## src/rtl/fifo_wr_arbiter.sv

```systemverilog
// Round-robin arbiter with burst lock sharing one synchronous-FIFO write port.
// Per-requester data gating lives in a lane cell; the lanes are OR-merged onto fifo_data_in.

module fifo_wr_arbiter_lane #(
    parameter int WIDTH = 3
) (
    input  logic             gnt,
    input  logic [WIDTH-1:0] data,
    output logic [WIDTH-1:0] data_q
);
    assign data_q = gnt ? data : '0;
endmodule

module fifo_wr_arbiter #(
    parameter int WIDTH     = 3,
    parameter int NUM_REQ   = 4,
    parameter int BURST_LEN = 2
) (
    input  logic                       clk,
    input  logic                       rst_n,
    input  logic [NUM_REQ-1:0]         req,
    input  logic [NUM_REQ*WIDTH-1:0]   req_data,
    output logic [NUM_REQ-1:0]         gnt,
    input  logic                       fifo_full,
    output logic                       fifo_write_en,
    output logic [WIDTH-1:0]           fifo_data_in,
    output logic                       busy,
    output logic [$clog2(NUM_REQ)-1:0] owner_id
);
    localparam int IW = $clog2(NUM_REQ);
    localparam int CW = $clog2(BURST_LEN + 1);

    localparam logic STATE_IDLE  = 1'b0;
    localparam logic STATE_BURST = 1'b1;

    logic                            state;
    logic [IW-1:0]                   ptr, owner, win, grant_idx;
    logic [CW-1:0]                   beat_cnt;
    logic                            found, grant_en;
    logic [NUM_REQ-1:0][WIDTH-1:0]   lane_data;

    function automatic logic [IW-1:0] next_idx(input logic [IW-1:0] i);
        if (i == IW'(NUM_REQ - 1)) return '0;
        else                       return i + IW'(1);
    endfunction

    // First active requester at or after ptr, wrapping modulo NUM_REQ.
    always_comb begin
        int idx;
        found = 1'b0;
        win   = '0;
        idx   = 0;
        for (int k = 0; k < NUM_REQ; k++) begin
            idx = int'(ptr) + k;
            if (idx >= NUM_REQ) idx = idx - NUM_REQ;
            if (!found && req[IW'(idx)]) begin
                found = 1'b1;
                win   = IW'(idx);
            end
        end
    end

    assign grant_idx = (state == STATE_BURST) ? owner : win;
    assign grant_en  = rst_n && !fifo_full &&
                       ((state == STATE_BURST) ? req[owner] : found);

    genvar gi;
    generate
        for (gi = 0; gi < NUM_REQ; gi++) begin : g_lane
            assign gnt[gi] = grant_en && (grant_idx == IW'(gi));
            fifo_wr_arbiter_lane #(.WIDTH(WIDTH)) u_lane (
                .gnt    (gnt[gi]),
                .data   (req_data[gi*WIDTH +: WIDTH]),
                .data_q (lane_data[gi])
            );
        end
    endgenerate

    always_comb begin
        fifo_data_in = '0;
        for (int k = 0; k < NUM_REQ; k++) fifo_data_in = fifo_data_in | lane_data[k];
    end

    assign fifo_write_en = |gnt;
    assign busy          = (state == STATE_BURST);
    assign owner_id      = owner;

    always_ff @(posedge clk) begin
        if (!rst_n) begin
            state    <= STATE_IDLE;
            ptr      <= '0;
            owner    <= '0;
            beat_cnt <= '0;
        end else begin
            case (state)
                STATE_IDLE: begin
                    if (found && !fifo_full) begin
                        owner <= win;
                        if (BURST_LEN == 1) begin
                            ptr <= next_idx(win);
                        end else begin
                            beat_cnt <= CW'(1);
                            state    <= STATE_BURST;
                        end
                    end
                end
                default: begin
                    // Owner dropping req ends the tenure; a full stall just freezes it.
                    if (!req[owner]) begin
                        state <= STATE_IDLE;
                        ptr   <= next_idx(owner);
                    end else if (!fifo_full) begin
                        beat_cnt <= beat_cnt + CW'(1);
                        if (beat_cnt + CW'(1) == CW'(BURST_LEN)) begin
                            state <= STATE_IDLE;
                            ptr   <= next_idx(owner);
                        end
                    end
                end
            endcase
        end
    end
endmodule

```

## config.mk

```make
export PLATFORM = ihp-sg13g2
export DESIGN_NAME = fifo_wr_arbiter
export DESIGN_NICKNAME = d
export VERILOG_FILES = /design/src/rtl/fifo_wr_arbiter.sv
export SDC_FILE = /design/constraint.sdc
export NUM_CORES = 1
export LEC_CHECK = 0
export BUFFER_PORTS_ARGS = -buffer_cell sg13g2_buf_1
export CORE_AREA = 25 25 88 91
export DETAILED_ROUTE_END_ITERATION = 16
export DIE_AREA = 0 0 113 116
export PLACE_DENSITY_LB_ADDON = 0.1
export RECOVER_POWER = 50
export SLEW_MARGIN = 30
export SYNTH_ARGS = -nofsm -noshare
export SYNTH_HDL_FRONTEND = slang
export SYNTH_SLANG_ARGS = --single-unit
```

## constraint.sdc

```tcl
create_clock -name clk -period 1.5 [get_ports clk]
set_input_delay 0.225 -clock clk [delete_from_list [all_inputs] [get_ports clk]]
set_output_delay 0.225 -clock clk [all_outputs]
set_load 0.01 [all_outputs]
```

* Yosys cells after proc, flatten, opt, wreduce, memory -nomap -nowiden
Cells that the tools add are included.
** Word-level totals
- Bits in registers :: 7
- Output and inout bits :: 11
- Logic and storage cells :: 100
** Operators by class
- Add/subtract/negate cells :: 9
- $lt $le $gt $ge :: 9
- Equality and inequality tests :: 9
- Muxes and demuxes :: 45
- Bitwise operators :: 4
- Reduce and logical (&&, ||, !) cells :: 20
** Operators by type and width (number)
- 2-bit 2-to-1 mux :: 17
- 1-bit 2-to-1 mux :: 19
- 2-bit by 4-bit < comparator with 1-bit output, second input constant :: 4
- 3-bit 2-to-1 mux :: 4
- 1-bit binary-select mux with 2-bit select :: 5
- 1-bit logical AND :: 10
- 3-bit greater-or-equal comparator, second input constant :: 3
- 3-bit bitwise OR :: 3
- 2-bit == test, second input constant :: 4
- 2-bit by 1-bit subtractor with 2-bit output, second input constant :: 4
- 2-bit by 2-bit adder with 3-bit output, second input constant :: 2
- 3-bit AND reduction :: 2
- 2-bit by 1-bit adder with 2-bit output, second input constant :: 2
- 1-bit logical NOT :: 4
- 2-bit by 1-bit != test with 1-bit output, second input constant :: 2
- 2-bit != test, second input constant :: 2
- 4-bit OR reduction :: 1
- 2-bit by 1-bit adder with 3-bit output, second input constant :: 1
- 2-bit by 3-bit greater-or-equal comparator with 1-bit output, second input constant :: 1
- 2-bit by 3-bit < comparator with 1-bit output, second input constant :: 1
- 2-bit by 1-bit == test with 1-bit output, second input constant :: 1
- 2-bit logical NOT :: 1
- 2-bit AND reduction :: 1
- 2-bit nonzero test :: 1
- 1-bit NOT :: 1

* Logic depth before layout (Yosys ltp)
Gate-level depths: netlist (run 1).
- Depth in word-level cells :: 22
- Mapped depth :: 7

* Hierarchy
From an unflattened synthesis (run 1), not the netlist that was laid out.
** Unflattened totals
- Cells, all modules :: 92
- Area total of the unflattened synthesis :: 1215.6 µm²
** Modules (own cells, without submodules)
- fifo_wr_arbiter :: times used 1, cells an instance 80, area an instance 1106.8 µm², sequential area each 342.9 µm²
- fifo_wr_arbiter_lane :: times used 4, cells an instance 3, area an instance 27.2 µm², sequential area each 0.0 µm²

* Worst setup path before layout (run 1)
Ideal clock, no wire load.
- Path type :: register -> output
- Start :: reg state, in the netlist busy
- End :: out fifo_data_in[0]
- Arrival :: 0.986 ns
- Data required time :: 1.275 ns
- Setup slack :: 0.289 ns
- Stages on the path, launching flop included :: 7
- Path buffers :: 1
- Cells stage by stage :: dfrbpq_1 > nor2_1 > nor2b_1 > a221oi_1 > buf_4 > mux4_1 > nor2b_1
** On the way
- Cells in the longest elaborated chain, start to end :: 7
** Ends and longest elaborated chain
- start, declared :: line 36 : logic state;
- start signal, assigned :: line 90 : state <= STATE_IDLE;
- start signal, assigned :: line 103 : state <= STATE_BURST;
- start signal, assigned :: line 110 : state <= STATE_IDLE;
- 2-bit 2-to-1 mux / 1-bit 2-to-1 mux (equally long branches) :: line 63, 65
- 2-bit by 1-bit == test with 1-bit output (tied with other cells) :: line 70 : assign gnt[gi] = grant_en && (grant_idx == IW'(gi));
- 1-bit logical AND :: line 70
- 3-bit 2-to-1 mux :: line 11 : assign data_q = gnt ? data : '0;
- 3-bit bitwise OR (2 in series) :: line 81 : for (int k = 0; k < NUM_REQ; k++) fifo_data_in = fifo_data_in | lane_data[k];
- 3-bit bitwise OR * :: line 81
- end, declared :: line 26 : output logic [WIDTH-1:0] fifo_data_in,
Every way passes the cells marked *; elsewhere a longest branch is shown, timed or not.

* Worst setup path in the final report (run 1)
- Start :: in req[1]
- End :: out fifo_data_in[2]
** On the way
- Cells in the longest elaborated chain, start to end :: 20
** Ends and longest elaborated chain
- start, declared :: line 21 : input logic [NUM_REQ-1:0] req,
- 1-bit binary-select mux with 2-bit select :: line 56 : if (!found && req[IW'(idx)]) begin
- 1-bit 2-to-1 mux (not written as such) (2 in series) :: line 56
- 1-bit 2-to-1 mux :: line 56
- 1-bit logical NOT :: line 56
- 1-bit logical AND :: line 56
- 1-bit 2-to-1 mux :: line 56
- 1-bit logical NOT :: line 56
- 1-bit logical AND :: line 56
- [... 2 more ...]
- 1-bit logical AND :: line 56
- 2-bit 2-to-1 mux / 1-bit 2-to-1 mux (equally long branches) :: line 56
- 2-bit 2-to-1 mux / 1-bit 2-to-1 mux (equally long branches) :: line 63, 65
- 2-bit by 1-bit == test with 1-bit output (tied with other cells) :: line 70
- 1-bit logical AND :: line 70
- 3-bit 2-to-1 mux :: line 11
- 3-bit bitwise OR (2 in series) :: line 81
- 3-bit bitwise OR * :: line 81
Every way passes the cells marked *; elsewhere a longest branch is shown, timed or not. The select of a mux whose other input is x is not followed.

==> results_dict.tcl, run 1 <==
set metrics [dict create \
    outcome "complete, no violations" \
    sw_frac_of_total 0.240 \
    required_ns 1.27 \
    hp-class "in2reg" \
    drc 0 \
    fin_nets 148 \
    wl_per_cell_um 22.8 \
    synth.distinct_cells 28 \
    h-tree-depth 1 \
    cts.sink_count 7 \
    grtUsagemetal2 0.0735 \
    ir_worst_vdd_v 0.00114 \
    dieArea_um2 13100 \
    synth_mux_area_frac 0.162 \
    final_cells 128 \
    core_area_um2 4010 \
    cts_buffers 3 \
    slew_headroom 0.924 \
    cp_max_fo 5 \
    grt.metal3_usage 0.0510 \
    via_count 668 \
    grt_pass1_wl_um 4300 \
    yosys_warnings 1 \
    p_per_area_nw_per_um2 332 \
    netlist_instances 82 \
    grt_busiest_layer "Metal2" \
    fp.dieW_um 113 \
    finalCritPeriodShare 0.958 \
    seq_area_um2 348 \
    fp-row-count 17 \
    rsz0062_at_grt "yes" \
    syn_to_final_growth_pct 33.9 \
    leakage_nw 158 \
    drt_pass1_iterations 4 \
    gp_congestion 0.538 \
    holdWs_ns 0.259 \
    fmax_ghz 0.696 \
    track_usage 0.0306 \
    power_frac_comb 0.296 \
    tritoncts "built" \
    grt_start_max_net_pins 9 \
    hold_violations 0 \
    place.port_buffers 29 \
    fin_skew_ns 0.00263 \
    post_synth_instance_area_um2 1160 \
    switchingPower_w 0.000124 \
    p_seq_frac 0.533 \
    drive_gt1_frac 0.203 \
    n_antenna_cell 0 \
    synth_compound_area_frac 0.162 \
    arrival_ns 1.21 \
    clkPwrFrac 0.171 \
    tns_ns 0 \
    die_h_um 116 \
    fill_cells 274 \
    total_power_w 0.000517 \
    period_needed_ns 1.44 \
    intPower_w 0.000393 \
    route.final.wire_length_um 2920 \
    place_hpwl_um 2480 \
    clock_latency_ns 0.15 \
    ys_seq_area_frac 0.295 \
    end_kind "output pin" \
    clockBufferDepth 2 \
    critPathLaunchType "primary input" \
    synth_comb_area_leader "simple AND/OR/NAND/NOR gates" \
    nWellTaps 0 \
    ctsRootBufferMaster "buf_2" \
    synth-simple-area-share 0.279 \
    num_io_pins 30 \
    start_util 0.290 \
    maxSlewViolCount 0 \
    synthXorXnorAreaFrac 0.0125 \
    synth_seq_cells 7 \
    clk_pin_slew_worst_paths_ns 0.05 \
    grt_pass1_vias 682 \
    avgSynthCellArea_um2 14.2 \
    grt.metal4_usage 0 \
    drt_iter0_drc 24 \
    grt-ovfl-total 0 \
    dp.cells 118 \
    multi_input_area_um2 742 \
    critPathKind "in2out" \
    antenna_found_initial 0 \
    drv_fanout 0 \
    worst_pin_slew_ns 0.190 \
    cap_violations 0 \
    setup_viol 0 \
    ant_nets 0 \
    vias_per_cell 5.22 \
]
## cells in the mapped netlist, drive strengths merged
master  number  area (um^2)
a21oi        8         78.0
inv          8         43.5
nor2         8         65.3
nor2b        8         79.8
dfrbpq       7          343
buf          6         52.6
o21ai        6         54.4
nand2        5         39.9
mux4         4          152
nor3         4         36.3
a221oi       3         43.5
nand2b       3         27.2
mux2         2         36.3
nor4         2         21.8
or2          2         20.0
a21o         1         12.7
nand3        1         9.07
nand4        1         10.9
or4          1         14.5
tiehi        1         7.26
xnor2        1         14.5
## critical path: stages
cell	delay, ns
buf_1	0.10
nor2_2	0.11
nor2b_1	0.06
a221oi_1	0.20
buf_8	0.14
mux4_1	0.21
nor2b_2	0.08
buf_2	0.08
## layout make-up
cell class,instances,share of cell area
multi-input cells,60,0.477
flip-flops and latches,7,0.224
clock inverters,1,0.00350
clock buffers,3,0.0175
repair buffers,42,0.218
inverters,8,0.0280
tie cells,7,0.0326
## power by group through the flow
stage | Clock (W) | Sequential [W] | Combinational [W]
3_5_place_dp | 0 | 0.000278 | 0.000143
6_report | 0.0000887 | 0.000275 | 0.000153
2_1_floorplan | 0 | 0.000277 | 0.0000953
3_3_place_gp | 0 | 0.000278 | 0.000143
4_1_cts | 0.0000907 | 0.000274 | 0.000144
5_1_grt | 0.000104 | 0.000277 | 0.000166
## cell families after synthesis
logic type             after synthesis
AND/OR/NAND/NOR                     35
buffers and inverters               14
multiplexers                         6
AO/OA/AOI/OAI                       18
other                                1
XOR/XNOR                             1
flip-flops                           7
## state kept, by name (all words and copies together), names as in the netlist
| register | count |
|---|---|
| owner_id | 2 |
| busy | 1 |
| ptr | 2 |
| beat_cnt | 2 |
## what timing repair did
action                     4_1_cts  5_1_grt
setup buffers                    0        6
hold buffers                     0        0
setup endpoints to repair        4        7
pin swaps                        2        4
hold endpoints to repair         0        0
gates resized for setup          2       12
## metal layers
layer   vias up  wire, um
Metal3       11      1340
Metal4        0        49
Metal1      377         -
Metal5        -         0
Metal2      280      1530
## path summary, 6_finish.rpt
path                                          startpoint                  endpoint  slack [ns]  depth (start not counted)
worst max-delay path                              req[1]           fifo_data_in[2]        0.06                          8
worst min-delay path                               rst_n           busy$_SDFF_PN0_        0.26                          3
worst max register to register  owner_id[1]$_SDFFE_PN0P_       ptr[1]$_SDFFE_PN0P_        0.46                          5
worst min register to register  beat_cnt[1]$_SDFFE_PN0P_  beat_cnt[1]$_SDFFE_PN0P_        0.32                          2
## stage by stage
step	worst slack, ns	util	cell area [um^2]
2_1_floorplan	0.289	-	1210
3_3_place_gp	0.0139	0.359	1440
3_5_place_dp	0.0578	0.359	1440
4_1_cts	0.00447	0.368	1480
5_1_grt	-0.0250	0.388	1560
6_report	0.0633	0.388	1560
## cell usage in the layout, fill, tap and decap left out, drive strengths merged, types with 5 or more instances in the layout
cell    count
o21ai       6
tiehi       7
inv         9
buf        45
a21oi       8
nor2        8
dfrbpq      7
nor2b       8
nand2       5
Power figures use the tool's default switching activity.
==> inputs of run 2 (changes only) <==
Settings changed: CAP_MARGIN from default to 10, SLEW_MARGIN 30 to 20.
Clock period 1.5 ns to 1.6 ns, I/O delays scaled along.
==> run 2 against run 1 <==
Compared with the run above: combinational power is 17% lower; wire length is 0.38% higher; die area stayed put; non-clock buffer count shrank 6; hold slack better by 0.0090 ns; clock power shrank 8.5%; first-iteration DRC count is 42% higher; utilization shrank 2.6 points; highest routed layer unchanged.
==> results_dict.tcl, run 2 (same netlist as run 1, synthesis figures left out) <==
set metrics [dict create \
    drv_fanout 0 \
    ir_worst_vdd_v 0.00128 \
    place.port_buffers 29 \
    worst_pin_slew_ns 0.173 \
    fill_cells 281 \
    grt-ovfl-total 0 \
    cap_violations 0 \
    nWellTaps 0 \
    outcome "complete, no violations" \
    holdWs_ns 0.268 \
    dp_slack_ns 0.0968 \
    antenna_found_initial 0 \
    slew_headroom 0.931 \
    gp_congestion 0.537 \
    cts.sink_count 7 \
    arrival_ns 1.24 \
    layout_commonest_cell "buf_1" \
    fmax_ghz 0.675 \
    route.final.wire_length_um 2930 \
    drive_gt1_frac 0.107 \
    via_count 659 \
    hp-class "in2reg" \
    fin_nets 142 \
    grt_busiest_layer "Metal2" \
    ant_nets 0 \
    power_frac_comb 0.274 \
    grt_pass1_wl_um 4410 \
    dp.cells 115 \
    grtUsagemetal2 0.0728 \
    grt_start_max_net_pins 9 \
    syn_to_final_growth_pct 25.0 \
    clk_pin_slew_worst_paths_ns 0.05 \
    intPower_w 0.000355 \
    cts_buffers 3 \
    switchingPower_w 0.000111 \
    grt_pass1_vias 695 \
    maxSlewViolCount 0 \
    p_per_area_nw_per_um2 321 \
    vias_per_cell 5.40 \
    critPathLaunchType "register" \
    clock_latency_ns 0.15 \
    p_seq_frac 0.552 \
    period_needed_ns 1.48 \
    critPathKind "reg2out" \
    die_h_um 116 \
    fp.dieW_um 113 \
    ctsRootBufferMaster "buf_2" \
    wl_per_cell_um 24.0 \
    required_ns 1.36 \
    hold_violations 0 \
    grt.metal4_usage 0 \
    drc 0 \
    fp-row-count 17 \
    drt_iter0_drc 34 \
    tritoncts "built" \
    clkPwrFrac 0.174 \
    timing.final.ws_setup_ns 0.118 \
    cp_max_fo 6 \
    tns_ns 0 \
    start_util 0.290 \
    grt.metal3_usage 0.0554 \
    h-tree-depth 1 \
    clockBufferDepth 2 \
    core_area_um2 4010 \
    dieArea_um2 13100 \
    place_hpwl_um 2520 \
    drt_pass1_iterations 3 \
    end_kind "output pin" \
    fin_skew_ns 0.00241 \
    num_io_pins 30 \
    n_antenna_cell 0 \
    leakage_nw 161 \
    final_cells 122 \
    track_usage 0.0317 \
    final_cell_mix "buf_1 (34), inv_1 (9), a21oi_1 (7), tiehi (7)" \
    rsz0062_at_grt "no" \
    finalCritPeriodShare 0.926 \
    sw_frac_of_total 0.238 \
    setup_viol 0 \
]
## run 2: cell types whose count changed in the layout (fill, tap and decap cells not counted)
cell,previous run,this run
buf_4,1,0
nor2b_2,4,2
nor4_1,1,2
dfrbpq_2,3,1
nor2_1,5,6
dfrbpq_1,4,6
nor2b_1,4,6
buf_8,1,0
buf_2,9,5
nor4_2,1,0
nand2_2,2,1
nor2_2,3,2
nand2_1,3,4
## run 2: cell type report
class	count	area, um^2	share of cell area
Clock buffer	3	27.2	0.0187
Tie cell	7	50.8	0.0350
Timing Repair Buffer	36	265	0.182
Sequential cell	7	345	0.237
Multi-Input combinational cell	60	717	0.493
Inverter	8	43.5	0.0300
Clock inverter	1	5.44	0.00375
## run 2: repair_timing
item,4_1_cts,5_1_grt
resized for setup,0,2
setup buffers,0,3
hold buffers,0,0
endpoints found under the setup margin,0,7
## run 2: metrics by stage
| step | utilization | total power [W] | cell area [um^2] |
|---|---|---|---|
| finish | 0.362 | 0.000466 | 1450 |
| global route | 0.362 | 0.000492 | 1450 |
| CTS | 0.356 | 0.000469 | 1430 |
| detailed placement | 0.348 | 0.000386 | 1400 |
| global placement | 0.348 | 0.000386 | 1400 |
| floorplan | - | 0.000349 | 1210 |
## run 2: path summary, 6_finish.rpt
path	slack, ns	cells past startpoint	from	endpoint
max	0.12	7	busy$_SDFF_PN0_	fifo_data_in[2]
min	0.27	3	rst_n	busy$_SDFF_PN0_
max reg2reg	0.52	5	owner_id[1]$_SDFFE_PN0P_	ptr[0]$_SDFFE_PN0P_
min reg2reg	0.32	2	beat_cnt[1]$_SDFFE_PN0P_	beat_cnt[1]$_SDFFE_PN0P_
## run 2: critical path: stages (launching register included)
cell and delay (ns):
dfrbpq_1 0.24, nor2_1 0.06, nor2b_1 0.07, a221oi_1 0.13, buf_2 0.17, mux4_1 0.25
nor2b_1 0.07, buf_1 0.09
## run 2: power groups by stage
stage | Sequential, W | Clock (W) | Combinational [W]
3_5_place_dp | 0.000260 | 0 | 0.000126
2_1_floorplan | 0.000260 | 0 | 0.0000894
5_1_grt | 0.000258 | 0.0000940 | 0.000140
6_report | 0.000257 | 0.0000812 | 0.000127
3_3_place_gp | 0.000261 | 0 | 0.000125
4_1_cts | 0.000257 | 0.0000857 | 0.000126
## run 2: metal layers
| layer | vias to the layer above | wire [um] | share of wire |
|---|---|---|---|
| Metal1 | 366 | - | - |
| Metal2 | 286 | 1520 | 0.52 |
| Metal3 | 7 | 1390 | 0.47 |
| Metal4 | 0 | 22 | 0.0075 |
| Metal5 | - | 0 | 0 |
==> inputs of run 3 (changes only) <==
--- a/config.mk
+++ b/config.mk
@@ -10,2 +10,3 @@
 export CORE_AREA = 25 25 88 91
+export CTS_CLUSTER_DIAMETER = 30
 export DETAILED_ROUTE_END_ITERATION = 16
--- a/constraint.sdc
+++ b/constraint.sdc
@@ -3,2 +3,2 @@
 set_output_delay 0.24 -clock clk [all_outputs]
-set_load 0.01 [all_outputs]
+set_load 0.05 [all_outputs]
==> run 3 against run 2 <==
Compared with the run above: clock power rose by 6.4%; clock-buffer cell count did not move; via count up 4.7%; fmax decreased by 0.46%; cell area up 14%; first-iteration DRC count is 24% lower; sequential power is essentially flat; hold slack worse by 0.0035 ns; critical endpoint is now fifo_data_in[1]; largest cell class unchanged.
==> results_dict.tcl, run 3 (same netlist as run 1, synthesis figures left out) <==
set metrics [dict create \
    drive_gt1_frac 0.248 \
    start_util 0.290 \
    fin_nets 145 \
    maxSlewViolCount 0 \
    finalCritPeriodShare 0.930 \
    track_usage 0.0338 \
    via_count 690 \
    r2r_cells 5 \
    grt_pass1_vias 754 \
    drc 0 \
    route.final.wire_length_um 2970 \
    regToRegSetupSlack_ns 0.56 \
    fp-row-count 17 \
    r2r-start "owner_id[1]$_SDFFE_PN0P_" \
    slowest_stage "mux4_1" \
    n_antenna_cell 0 \
    gp_congestion 0.540 \
    fp.dieW_um 113 \
    cp_max_fo 6 \
    r2r_end "ptr[0]$_SDFFE_PN0P_" \
    cap_violations 0 \
    wl_metal4_um 0 \
    rsz0062_at_grt "no" \
    critPathKind "in2out" \
    cts_buffers 3 \
    layout_commonest_cell "buf_1" \
    fin_skew_ns 0.00465 \
    slew_headroom 0.908 \
    ctsHoldBuffers 0 \
    grt_start_max_net_pins 9 \
    syn_to_final_growth_pct 42.4 \
    place.port_buffers 29 \
    period_needed_ns 1.49 \
    vias_per_cell 5.52 \
    ir_worst_vdd_v 0.00135 \
    die_h_um 116 \
    tritoncts "built" \
    ctsRootBufferMaster "buf_2" \
    nWellTaps 0 \
    dieArea_um2 13100 \
    path_cells "buf_1 -> nor2b_2 -> nor2_2 -> a221oi_1 -> buf_4 -> mux4_1 -> nor2b_2 -> buf_8" \
    end_kind "output pin" \
    drt_iter0_drc 26 \
    dp.cells 115 \
    final_cell_mix "buf_1 (27), inv_1 (9), buf_8 (8)" \
    wl_metal3_um 1390 \
    cp-startpoint "req[0]" \
    final_cells 125 \
    tns_ns 0 \
    arrival_ns 1.25 \
    routedLengthmetal2_um 1580 \
    antenna_found_initial 0 \
    worst_pin_slew_ns 0.231 \
    cpPeakStageDelay_ns 0.23 \
    cpMostUsedCell "nor2b_2" \
    hp-class "in2reg" \
    clockBufferDepth 2 \
    h-tree-depth 1 \
    drt_pass1_iterations 4 \
    hold_violations 0 \
    place_hpwl_um 2550 \
    critPathLaunchType "primary input" \
    clk_pin_slew_worst_paths_ns 0.06 \
    grt-ovfl-total 0 \
    endpoint "fifo_data_in[1]" \
    core_area_um2 4010 \
    p_per_area_nw_per_um2 317 \
    path_depth 8 \
    required_ns 1.36 \
    ant_nets 0 \
    clock_latency_ns 0.16 \
    setup_viol 0 \
    drv_fanout 0 \
    leakage_nw 154 \
    wl_per_cell_um 23.8 \
    outcome "complete, no violations" \
    num_io_pins 30 \
    crit_buf_inv 3 \
    cts.sink_count 7 \
    crit_family "buffers and inverters" \
    fmax_ghz 0.672 \
    grt_pass1_wl_um 4780 \
]
run 3: cell types whose count changed in the layout (fill, tap and decap cells not counted):
cell	before	now
dfrbpq_2	1	4
buf_4	0	3
nor2b_2	2	4
nand2_1	4	3
nor3_2	0	2
nor3_1	4	2
buf_1	34	27
nor2b_1	6	4
buf_8	0	8
nand2_2	1	2
buf_2	5	4
dfrbpq_1	6	3
run 3: final cells by class:
| type | instances | area [um^2] |
|---|---|---|
| clock buffers | 3 | 27.2 |
| clock inverters | 1 | 5.44 |
| fillers | 271 | 2350 |
| inverters | 8 | 43.5 |
| multi-input cells | 60 | 742 |
| flip-flops and latches | 7 | 350 |
| tie cells | 7 | 50.8 |
| repair buffers | 39 | 437 |
run 3: layer usage:
metal | vias up | track usage | part of all wire
Metal5 | - | 0 | 0
Metal4 | 0 | 0 | 0
Metal3 | 0 | 0.0566 | 0.47
Metal2 | 313 | 0.0809 | 0.53
Metal1 | 377 | - | -
run 3: how the worst min path moves through the flow:
stage	startpoint	endpoint	slack (ns)	depth (start not counted)
2_1_floorplan	beat_cnt[1]$_SDFFE_PN0P_	beat_cnt[1]$_SDFFE_PN0P_	0.28	2
3_3_place_gp	beat_cnt[1]$_SDFFE_PN0P_	beat_cnt[1]$_SDFFE_PN0P_	0.30	2
3_5_place_dp	beat_cnt[1]$_SDFFE_PN0P_	beat_cnt[1]$_SDFFE_PN0P_	0.30	2
4_1_cts	rst_n	busy$_SDFF_PN0_	0.26	3
5_1_grt	rst_n	busy$_SDFF_PN0_	0.26	3
6_report	rst_n	busy$_SDFF_PN0_	0.26	3
run 3: timing repair:
action | in CTS | in global routing
resized for setup | 0 | 12
setup buffers | 0 | 6
setup endpoints to repair | 0 | 8
run 3: worst min-delay path, delay by kind of cell:
family | cells | cell delay (ns)
buf+inv | 2 | 0.11
compound gates | 1 | 0.05
run 3: power breakdown:
group	internal [W]	switching, W	total, W
registers	0.000250	0.00000855	0.000258
logic	0.0000910	0.0000891	0.000180
clock network	0.0000391	0.0000472	0.0000864
run 3: metrics by stage:
stage / cell area, um^2 / hold slack, ns / setup slack (ns) / power [W] / util
final: 1660 / 0.265 / 0.111 / 0.000525 / 0.413
after global routing: 1660 / 0.265 / 0.000165 / 0.000558 / 0.413
after CTS: 1540 / 0.263 / 0.00869 / 0.000513 / 0.385
after detailed placement: 1510 / 0.303 / 0.0768 / 0.000426 / 0.377
after global placement: 1510 / 0.300 / 0.0969 / 0.000425 / 0.377
after floorplan: 1210 / 0.281 / 0.0263 / 0.000372 / -
